### src/rtl/alu_opa_bypass_stage.sv
`default_nettype none
// ============================================================================
// Module   : alu_opa_bypass_stage
// Purpose  : Registered ALU operand-A select stage. It chooses among rs1,
//            imm_u, imm_z, pc and zero. rs1 is resolved through a
//            priority bypass network, with a load-use interlock. The result
//            is held in a single-entry valid/ready pipeline register that
//            supports flush.
// Revision : 1.0  initial release
// ----------------------------------------------------------------------------
// Ports
//   clock            in   rising-edge clock
//   reset            in   synchronous active-high reset
//   io_in_valid      in   upstream request valid
//   io_in_ready      out  request accepted this cycle (combinational)
//   io_rs1_addr      in   rs1 register index
//   io_rs1           in   register-file rs1 value
//   io_pc            in   instruction PC
//   io_imm_u         in   U-type immediate
//   io_imm_z         in   zero-extended CSR immediate
//   io_rs1_mux_sel   in   0 rs1, 1 imm_u, 2 imm_z, 3 pc, 4 zero, 5-7 rs1
//   io_byp_valid     in   per-channel pending write
//   io_byp_busy      in   per-channel data not yet available
//   io_byp_addr      in   per-channel destination index (5 bits each)
//   io_byp_data      in   per-channel forwarded value (XLEN bits each)
//   io_flush         in   kill held entry and incoming request
//   io_out_valid     out  io_to_alu_a valid
//   io_out_ready     in   ALU consumes the output
//   io_to_alu_a      out  registered operand A
//   io_out_bypassed  out  held operand came from a bypass channel
//   io_stall_cnt     out  saturating count of interlock stall cycles
// ============================================================================
module alu_opa_bypass_stage #(
    parameter int XLEN    = 32,
    parameter int NUM_BYP = 2,
    parameter int CNT_W   = 16
) (
    input  logic                    clock,
    input  logic                    reset,
    input  logic                    io_in_valid,
    output logic                    io_in_ready,
    input  logic [4:0]              io_rs1_addr,
    input  logic [XLEN-1:0]         io_rs1,
    input  logic [XLEN-1:0]         io_pc,
    input  logic [XLEN-1:0]         io_imm_u,
    input  logic [XLEN-1:0]         io_imm_z,
    input  logic [2:0]              io_rs1_mux_sel,
    input  logic [NUM_BYP-1:0]      io_byp_valid,
    input  logic [NUM_BYP-1:0]      io_byp_busy,
    input  logic [5*NUM_BYP-1:0]    io_byp_addr,
    input  logic [XLEN*NUM_BYP-1:0] io_byp_data,
    input  logic                    io_flush,
    output logic                    io_out_valid,
    input  logic                    io_out_ready,
    output logic [XLEN-1:0]         io_to_alu_a,
    output logic                    io_out_bypassed,
    output logic [CNT_W-1:0]        io_stall_cnt
);

    // Source select encodings
    localparam logic [2:0] c_SEL_RS1   = 3'd0;
    localparam logic [2:0] c_SEL_IMM_U = 3'd1;
    localparam logic [2:0] c_SEL_IMM_Z = 3'd2;
    localparam logic [2:0] c_SEL_PC    = 3'd3;
    localparam logic [2:0] c_SEL_ZERO  = 3'd4;

    localparam logic [CNT_W-1:0] c_CNT_MAX = '1;

    // ------------------------------------------------------------------
    // Registered state
    // ------------------------------------------------------------------
    logic              r_out_valid;
    logic [XLEN-1:0]   r_to_alu_a;
    logic              r_out_bypassed;
    logic [CNT_W-1:0]  r_stall_cnt;

    // ------------------------------------------------------------------
    // Bypass match per channel. x0 is hard-wired zero in the register
    // file, so it is never forwarded even if a channel claims to write it.
    // ------------------------------------------------------------------
    logic [NUM_BYP-1:0] w_match;

    generate
        for (genvar gi = 0; gi < NUM_BYP; gi++) begin : g_match
            assign w_match[gi] = io_byp_valid[gi]
                              && (io_byp_addr[5*gi +: 5] == io_rs1_addr)
                              && (io_rs1_addr != 5'd0);
        end
    endgenerate

    // ------------------------------------------------------------------
    // Priority resolution: walk from the oldest channel to the youngest
    // so that the lowest-index match is the last assignment and wins.
    // Only the winner's busy bit matters; an older busy channel hidden
    // behind a ready younger one must not stall.
    // ------------------------------------------------------------------
    logic            w_hit;
    logic            w_hit_busy;
    logic [XLEN-1:0] w_rs1_eff;

    always_comb begin
        w_hit      = 1'b0;
        w_hit_busy = 1'b0;
        w_rs1_eff  = io_rs1;
        for (int i = NUM_BYP - 1; i >= 0; i--) begin
            if (w_match[i]) begin
                w_hit      = 1'b1;
                w_hit_busy = io_byp_busy[i];
                w_rs1_eff  = io_byp_data[XLEN*i +: XLEN];
            end
        end
    end

    // ------------------------------------------------------------------
    // Source selection. Codes 5-7 are unused and fall back to rs1.
    // ------------------------------------------------------------------
    logic            w_sel_rs1;
    logic [XLEN-1:0] w_src;

    assign w_sel_rs1 = (io_rs1_mux_sel == c_SEL_RS1) || (io_rs1_mux_sel > c_SEL_ZERO);

    always_comb begin
        w_src = w_rs1_eff;
        case (io_rs1_mux_sel)
            c_SEL_IMM_U: w_src = io_imm_u;
            c_SEL_IMM_Z: w_src = io_imm_z;
            c_SEL_PC:    w_src = io_pc;
            c_SEL_ZERO:  w_src = '0;
            default:     w_src = w_rs1_eff;
        endcase
    end

    // ------------------------------------------------------------------
    // Handshake
    // ------------------------------------------------------------------
    logic w_interlock;
    logic w_accept;
    logic w_consume;

    assign w_interlock = w_sel_rs1 && w_hit && w_hit_busy;
    assign io_in_ready = !reset && !io_flush && !w_interlock
                      && (!r_out_valid || io_out_ready);
    assign w_accept    = io_in_valid && io_in_ready;
    assign w_consume   = r_out_valid && io_out_ready;

    // ------------------------------------------------------------------
    // Output pipeline register. Flush has priority over accept (ready is
    // already low during flush, so this ordering only documents intent).
    // On a plain drain only the valid bit drops; the data stays put.
    // ------------------------------------------------------------------
    always_ff @(posedge clock) begin
        if (reset) begin
            r_out_valid    <= 1'b0;
            r_to_alu_a     <= '0;
            r_out_bypassed <= 1'b0;
        end else if (io_flush) begin
            r_out_valid    <= 1'b0;
            r_out_bypassed <= 1'b0;
        end else if (w_accept) begin
            r_out_valid    <= 1'b1;
            r_to_alu_a     <= w_src;
            r_out_bypassed <= w_sel_rs1 && w_hit;
        end else if (w_consume) begin
            r_out_valid    <= 1'b0;
        end
    end

    // ------------------------------------------------------------------
    // Saturating stall counter: counts only cycles where a real request
    // is blocked by the interlock; a flushed request is not a stall.
    // ------------------------------------------------------------------
    always_ff @(posedge clock) begin
        if (reset) begin
            r_stall_cnt <= '0;
        end else if (io_in_valid && w_interlock && !io_flush
                     && (r_stall_cnt != c_CNT_MAX)) begin
            r_stall_cnt <= r_stall_cnt + 1'b1;
        end
    end

    assign io_out_valid    = r_out_valid;
    assign io_to_alu_a     = r_to_alu_a;
    assign io_out_bypassed = r_out_bypassed;
    assign io_stall_cnt    = r_stall_cnt;

endmodule
`default_nettype wire

### config.mk
export PLATFORM = ihp-sg13g2
export DESIGN_NAME = alu_opa_bypass_stage
export DESIGN_NICKNAME = d
export VERILOG_FILES = /design/src/rtl/alu_opa_bypass_stage.sv
export SDC_FILE = /design/constraint.sdc
export NUM_CORES = 1
export LEC_CHECK = 0
export BUFFER_PORTS_ARGS = -buffer_cell sg13g2_buf_4
export CAP_MARGIN = 20
export CORE_MARGIN = 20
export CORE_UTILIZATION = 35
export DETAILED_ROUTE_END_ITERATION = 10
export HOLD_SLACK_MARGIN = 0.05
export PLACE_DENSITY_LB_ADDON = 0.08
export SLEW_MARGIN = 20
export SYNTH_ARGS = -nofsm -noshare
export SYNTH_HDL_FRONTEND = slang
export SYNTH_SLANG_ARGS = --single-unit
### constraint.sdc
create_clock -name clock -period 3.2 [get_ports clock]
set_input_delay 0.32 -clock clock [delete_from_list [all_inputs] [get_ports clock]]
set_output_delay 0.32 -clock clock [all_outputs]
set_load 0.02 [all_outputs]
==> results of run 1 <==
[layout by cell type, fill, tap and decap left out, drive strengths merged, types with 5 or more instances in the layout]
cell type / count
a21oi: 72
a22oi: 32
buf: 336
dfrbpq: 50
inv: 14
mux2: 42
nand2: 42
nand3: 5
nand4: 7
nor2: 81
nor2b: 11
nor3: 34
nor4: 9
o21ai: 65
tiehi: 50
xnor2: 8
xor2: 9
[metrics by stage]
step / hold WS [ns] / instances / worst slack [ns] / utilization, %
floorplan: 0.330 / 589 / 1.53 / -
global placement: 0.286 / 864 / 1.02 / 57.4
detailed placement: 0.301 / 864 / 0.935 / 57.4
CTS: 0.310 / 879 / 1.09 / 58.6
global route: 0.330 / 879 / 0.919 / 58.6
finish: 0.311 / 879 / 1.08 / 58.6
[state kept, by name, indices dropped and copies added, names as in the netlist]
register / count
io_stall_cnt: 16
io_to_alu_a: 32
io_out_valid: 1
io_out_bypassed: 1
[worst min-delay path: cells and delay by family (launching register included)]
family             cells  cell delay [ns]
DFF                    1             0.19
AOI/OAI and AO/OA      1             0.05
and+or+nand+nor        1             0.04
[logic make-up after synthesis]
kind of cell    Yosys count
mux                      42
flops                    50
xor+xnor                 17
compound gates          172
other cells               1
simple gates            198
buf+inv                  60
[power by group]
| part | switching, mW | internal, mW |
|---|---|---|
| logic | 0.152 | 0.210 |
| registers | 0.00808 | 0.871 |
| clock network | 0.166 | 0.213 |
| total | 0.327 | 1.29 |
[metal layers]
layer	vias to the layer above	wire length, um	track usage, %	share of wire [%]
Metal1	2571	-	-	-
Metal2	2159	13400	25.8	51
Metal3	121	12000	16.9	46
Metal4	0	895	0.390	3.4
Metal5	-	0	0	0
[final cells by class]
cell class	instances	area (um^2)	share of cell area, %
clock buffers	9	212	1.81
flip-flops and latches	50	2450	20.9
multi-input cells	429	4300	36.7
repair buffers	327	4330	36.9
clock inverters	6	32.7	0.279
tie cells	50	363	3.09
inverters	8	43.5	0.371
[worst paths after layout]
check / slack (ns) / endpoint / cells past startpoint
worst max register to register: 1.49 / io_stall_cnt[6] / 8
worst min register to register: 0.31 / io_out_bypassed / 2
worst max-delay path: 1.08 / io_in_ready / 10
worst min-delay path: 0.31 / io_out_bypassed / 2
==> reports/metrics.csv, run 1 <==
metric,value,unit
crit_family,buffers and inverters,
ys_seq_area_share,34.1,%
netlist_area,7190,um^2
setup_viol,0,
path_max_fanout,8,
nFillCells,1154,
cts_buffer_depth,2,
ir_worst_vdd,0.00398,V
clkSlewWorstSetupHoldPaths,0.03,ns
final_hold_viol_count,0,
route.detailed.drc,0,
yosys.area.top_type_share,34.1,%
core_area,20000,um^2
slew_viol_final,0,
max_slew_margin,80.8,%
max_freq,472,MHz
crit_path_end_kind,output pin,
cts_root_buffer,buf_8,
die_w,183,um
tritoncts,done,
hold_path.class,reg2reg,
ioPinCount,270,
yosysUniqueCellTypes,29,
drive_above_1_share,32.2,%
worstSkewPairLatency,0.17,ns
synth_largest_area_cell,dfrbpq_1,
initial_utilization,36.0,%
cts_max_level,3,
synth.avg_cell_area,13.3,um^2
avgViaCountPerCell,5.52,
crit_buf_inv,5,
grt_pass1_vias,5278,
powerDensity,138,nW/um^2
grt_pass1_wl,39200,um
drt_iter0_drc,289,
cts_setup_buffers,0,
antenna_found_initial,0,
numPortBuffers,269,
area_growth,63.0,%
status,"finished, final reports clean",
holdBufCountCts,0,
synth_comb_area_leader,simple AND/OR/NAND/NOR gates,
synth-warning-count,1,
ys_seq_elements,50,
place_congestion,0.621,
critPathLaunch,io_rs1_addr[2],
drv_fanout,0,
yosysMostFrequentCell,nor2_1,
critPathSlowestCell,nand4_1,
dpl.hpwl,22800,um
vias,4851,
postSynthCellCount,540,
grt_setup_unrepaired,no,
synth-simple-area-share,23.1,%
p_leak,603,nW
rows,37,
die-area,33600,um^2
period_minus_slack,2.12,ns
cap_violations,0,
synth_area_leaders,"dfrbpq_1 34%, mux2_1 11%, a21oi_1 9.1%",
hp-start,io_out_bypassed,
fin_crit_sh,66.2,%
overflow,0,
fin_area,11700,um^2
wl,26300,um
synthMuxAreaShare,10.6,%
synth_compound_area_share,22.7,%
wl_per_cell,29.9,um
ys.flop_type,dfrbpq_1,
antenna_cells,0,
setup_tns,0,ns
die_y,183,um
cp.required,2.88,ns
cts_resized,0,
ys_top_cells_by_count,"81 x nor2_1, 72 x a21oi_1, 65 x o21ai_1",
grt_max_degree,9,
cp-start-kind,input port,
synth-xor-area-share,3.43,%
cp_cell_sequence,buf_4 > xor2_1 > nor4_2 > nand4_1 > buf_1 > mux2_1 > buf_1 > o21ai_1 > inv_1 > buf_4,
detailedRoute.firstPassIterationCount,4,
antenna_left,0,
groute.usage.overall,10.5,%
worstMarginPinSlew,0.482,ns
slowest_delay,0.34,ns
reg2reg_from,io_stall_cnt[0],
clock-sinks,50,
worstSetupPathType,in2out,
crit_arrival,1.80,ns
finClkSkew,0.00355,ns
layout.nets,1094,
cts_made_buffers,9,
tap_cells,0,
power.total,1.62,mW
placed_area,11500,um^2
Power figures use the tool's default switching activity.
==> inputs of run 2 (changes only) <==
--- a/config.mk
+++ b/config.mk
@@ -5,6 +5,7 @@
 export SDC_FILE = /design/constraint.sdc
 export NUM_CORES = 1
 export LEC_CHECK = 0
+export ABC_AREA = 1
 export BUFFER_PORTS_ARGS = -buffer_cell sg13g2_buf_4
 export CAP_MARGIN = 20
 export CORE_MARGIN = 20
==> constraint.sdc (replaced) <==
create_clock -name clock -period 1.73 [get_ports clock]
set_input_delay 0.173 -clock clock [delete_from_list [all_inputs] [get_ports clock]]
set_output_delay 0.173 -clock clock [all_outputs]
set_load 0.02 [all_outputs]
==> run 2 against run 1 <==
  * Via count rose by 10%
  * Setup slack got worse by 0.85 ns
  * Power increased by 85%
  * Routed wire length is 4.8% higher
  * Combinational power up 84%
  * Utilization is 2.3 points lower
  * Synthesized cell count increased by 29%
  * Non-clock buffer count grew 6
  * Global-route usage decreased by 0.24 points
  * Register-to-register slack got worse by 1.3 ns
  * Critical path type is now reg2reg
  * Critical endpoint is now io_stall_cnt[3]
==> reports/metrics.csv, run 2 <==
metric,value,unit
status,"finished, final reports clean",
p_leak,681,nW
finClkSkew,0.00374,ns
cp-start-kind,flip-flop,
antenna_cells,0,
synth_area_leaders,"dfrbpq_1 31%, nand2_1 17%, nand3_1 11%",
numPortBuffers,269,
area_growth,57.5,%
max_slew_margin,91.2,%
holdBufCountCts,0,
drt_iter0_drc,201,
p_comb_share,22.3,%
worstSkewPairLatency,0.18,ns
place_congestion,0.640,
cp.required,1.77,ns
rr_endpoint,io_stall_cnt[3],
cts_resized,0,
ir_worst_vdd,0.00521,V
drv_fanout,0,
wl_per_cell,26.3,um
die_y,190,um
yosys.area.top_type_share,31.0,%
die-area,36200,um^2
route.detailed.drc,0,
die_w,190,um
reg2reg_from,io_stall_cnt[0],
final_hold_viol_count,0,
cts_root_buffer,buf_8,
final_cell_mix,"269 x buf_4, 190 x nand2_1, 98 x nand3_1, 93 x a21oi_1, 75 x inv_1",
rows,39,
overflow,0,
ioPinCount,270,
tritoncts,done,
antenna_left,0,
cap_violations,0,
cts_made_buffers,9,
vias,5340,
initial_utilization,35.7,%
wl,27600,um
synth_largest_area_cell,dfrbpq_1,
crit_arrival,1.54,ns
slew_viol_final,0,
synth-warning-count,1,
dpl.hpwl,24100,um
p_sw,613,uW
layout_commonest_cell,buf_4,
max_freq,668,MHz
cts_setup_buffers,0,
period_minus_slack,1.50,ns
cts_buffer_depth,2,
switching_share,20.5,%
grt_max_degree,9,
tap_cells,0,
setup_viol,0,
setup_tns,0,ns
path_max_fanout,8,
ys_top_cells_by_count,"190 x nand2_1, 98 x nand3_1, 93 x a21oi_1",
groute.usage.overall,10.3,%
clkSlewWorstSetupHoldPaths,0.03,ns
rrSetupSlack,0.23,ns
hold_depth,4,
ys_seq_elements,50,
seqPwrFrac,53.8,%
yosysUniqueCellTypes,28,
layout.nets,1266,
yosysMostFrequentCell,nand2_1,
antenna_found_initial,0,
synth.avg_cell_area,11.3,um^2
ys_seq_area_share,31.0,%
crit_path_end_kind,flip-flop,
nFillCells,1348,
post-route-util,56.3,%
drive_above_1_share,29.2,%
postSynthCellCount,699,
grt_pass1_wl,41200,um
reg2reg_depth,9,
p_int,2.38,mW
worstMarginPinSlew,0.221,ns
avgViaCountPerCell,5.08,
powerDensity,241,nW/um^2
netlist_area,7890,um^2
fin_crit_sh,86.5,%
critPathLaunch,io_stall_cnt[0],
grt_pass1_vias,5691,
cts_max_level,3,
clock-sinks,50,
hold_path.class,in2reg,
ys.flop_type,dfrbpq_1,
grt_setup_unrepaired,no,
largest_reg_flops,32,
core_area,22100,um^2
detailedRoute.firstPassIterationCount,4,
crit_end,io_stall_cnt[3],
p_clk_share,23.9,%
worstSetupPathType,reg2reg,
[run 2: changes by cell type after synthesis, sizes merged, moves of 22 or more]
cell    previous run  this run
nand2             42       194
nor2              81        46
nand3              5        98
nand2b             1        34
o21ai             65        14
inv                8        72
mux2              42         0
a22oi             32         7
a21oi             72        94
[run 2: power groups by stage]
| stage | combinational (mW) | sequential (mW) | clock [mW] |
|---|---|---|---|
| after floorplan | 0.268 | 1.64 | 0 |
| after global placement | 0.664 | 1.63 | 0 |
| after detailed placement | 0.668 | 1.63 | 0 |
| after CTS | 0.671 | 1.61 | 0.735 |
| after global routing | 0.734 | 1.61 | 0.781 |
| final | 0.669 | 1.61 | 0.717 |
[run 2: critical path, cell delays in order (launching register included)]
cell and delay [ns]:
dfrbpq_1 0.22, nand2_2 0.08, nor3_2 0.13, nand4_1 0.17
nor3_2 0.16, nand4_1 0.17, buf_1 0.19, nand2_2 0.09
nor2b_2 0.05, nor3_1 0.10
[run 2: how the worst min path moves through the flow]
| stage | startpoint | end | slack [ns] |
|---|---|---|---|
| after CTS | io_flush | io_out_valid | 0.23 |
| after global routing | io_flush | io_out_valid | 0.25 |
| final | io_flush | io_out_valid | 0.23 |
| after floorplan | io_flush | io_out_valid | 0.30 |
| after global placement | io_to_alu_a[11] | io_to_alu_a[11] | 0.30 |
| after detailed placement | io_to_alu_a[26] | io_to_alu_a[26] | 0.30 |
[run 2: logic make-up after synthesis]
kind of cell / after synthesis / synth area share, %
AOI/OAI and AO/OA: 115 / 13.5
xor gates and xnor gates: 9 / 1.66
buffers and inverters: 117 / 11.3
DFF: 50 / 31.0
other: 1 / 0.0920
and+or+nand+nor: 407 / 42.5
[run 2: cell type report]
class                      instances  area (um^2)  area share, %
multi-input combinational        531         4540           36.6
timing repair buffer             333         4410           35.5
sequential                        50         2450           19.7
inverter                          72          408           3.29
tie                               50          363           2.92
clock buffer                       9          212           1.71
clock inverter                     6         32.7          0.263
[run 2: per-layer routing]
metal | global-route usage (%) | up-vias | wire length, um
Metal4 | 0.112 | 0 | 482
Metal3 | 17.0 | 56 | 13000
Metal2 | 24.8 | 2347 | 14100
Metal1 | - | 2937 | -
Metal5 | 0 | - | 0
[run 2: through the flow]
stage	instances	hold WS, ns	setup slack, ns	cell area (um^2)	total power [mW]
global route	1051	0.249	0.0748	12400	3.13
CTS	1051	0.225	0.238	12400	3.02
floorplan	748	0.299	0.428	8240	1.91
detailed placement	1036	0.302	0.103	12200	2.30
global placement	1036	0.297	0.134	12200	2.29
finish	1051	0.233	0.233	12400	3.00
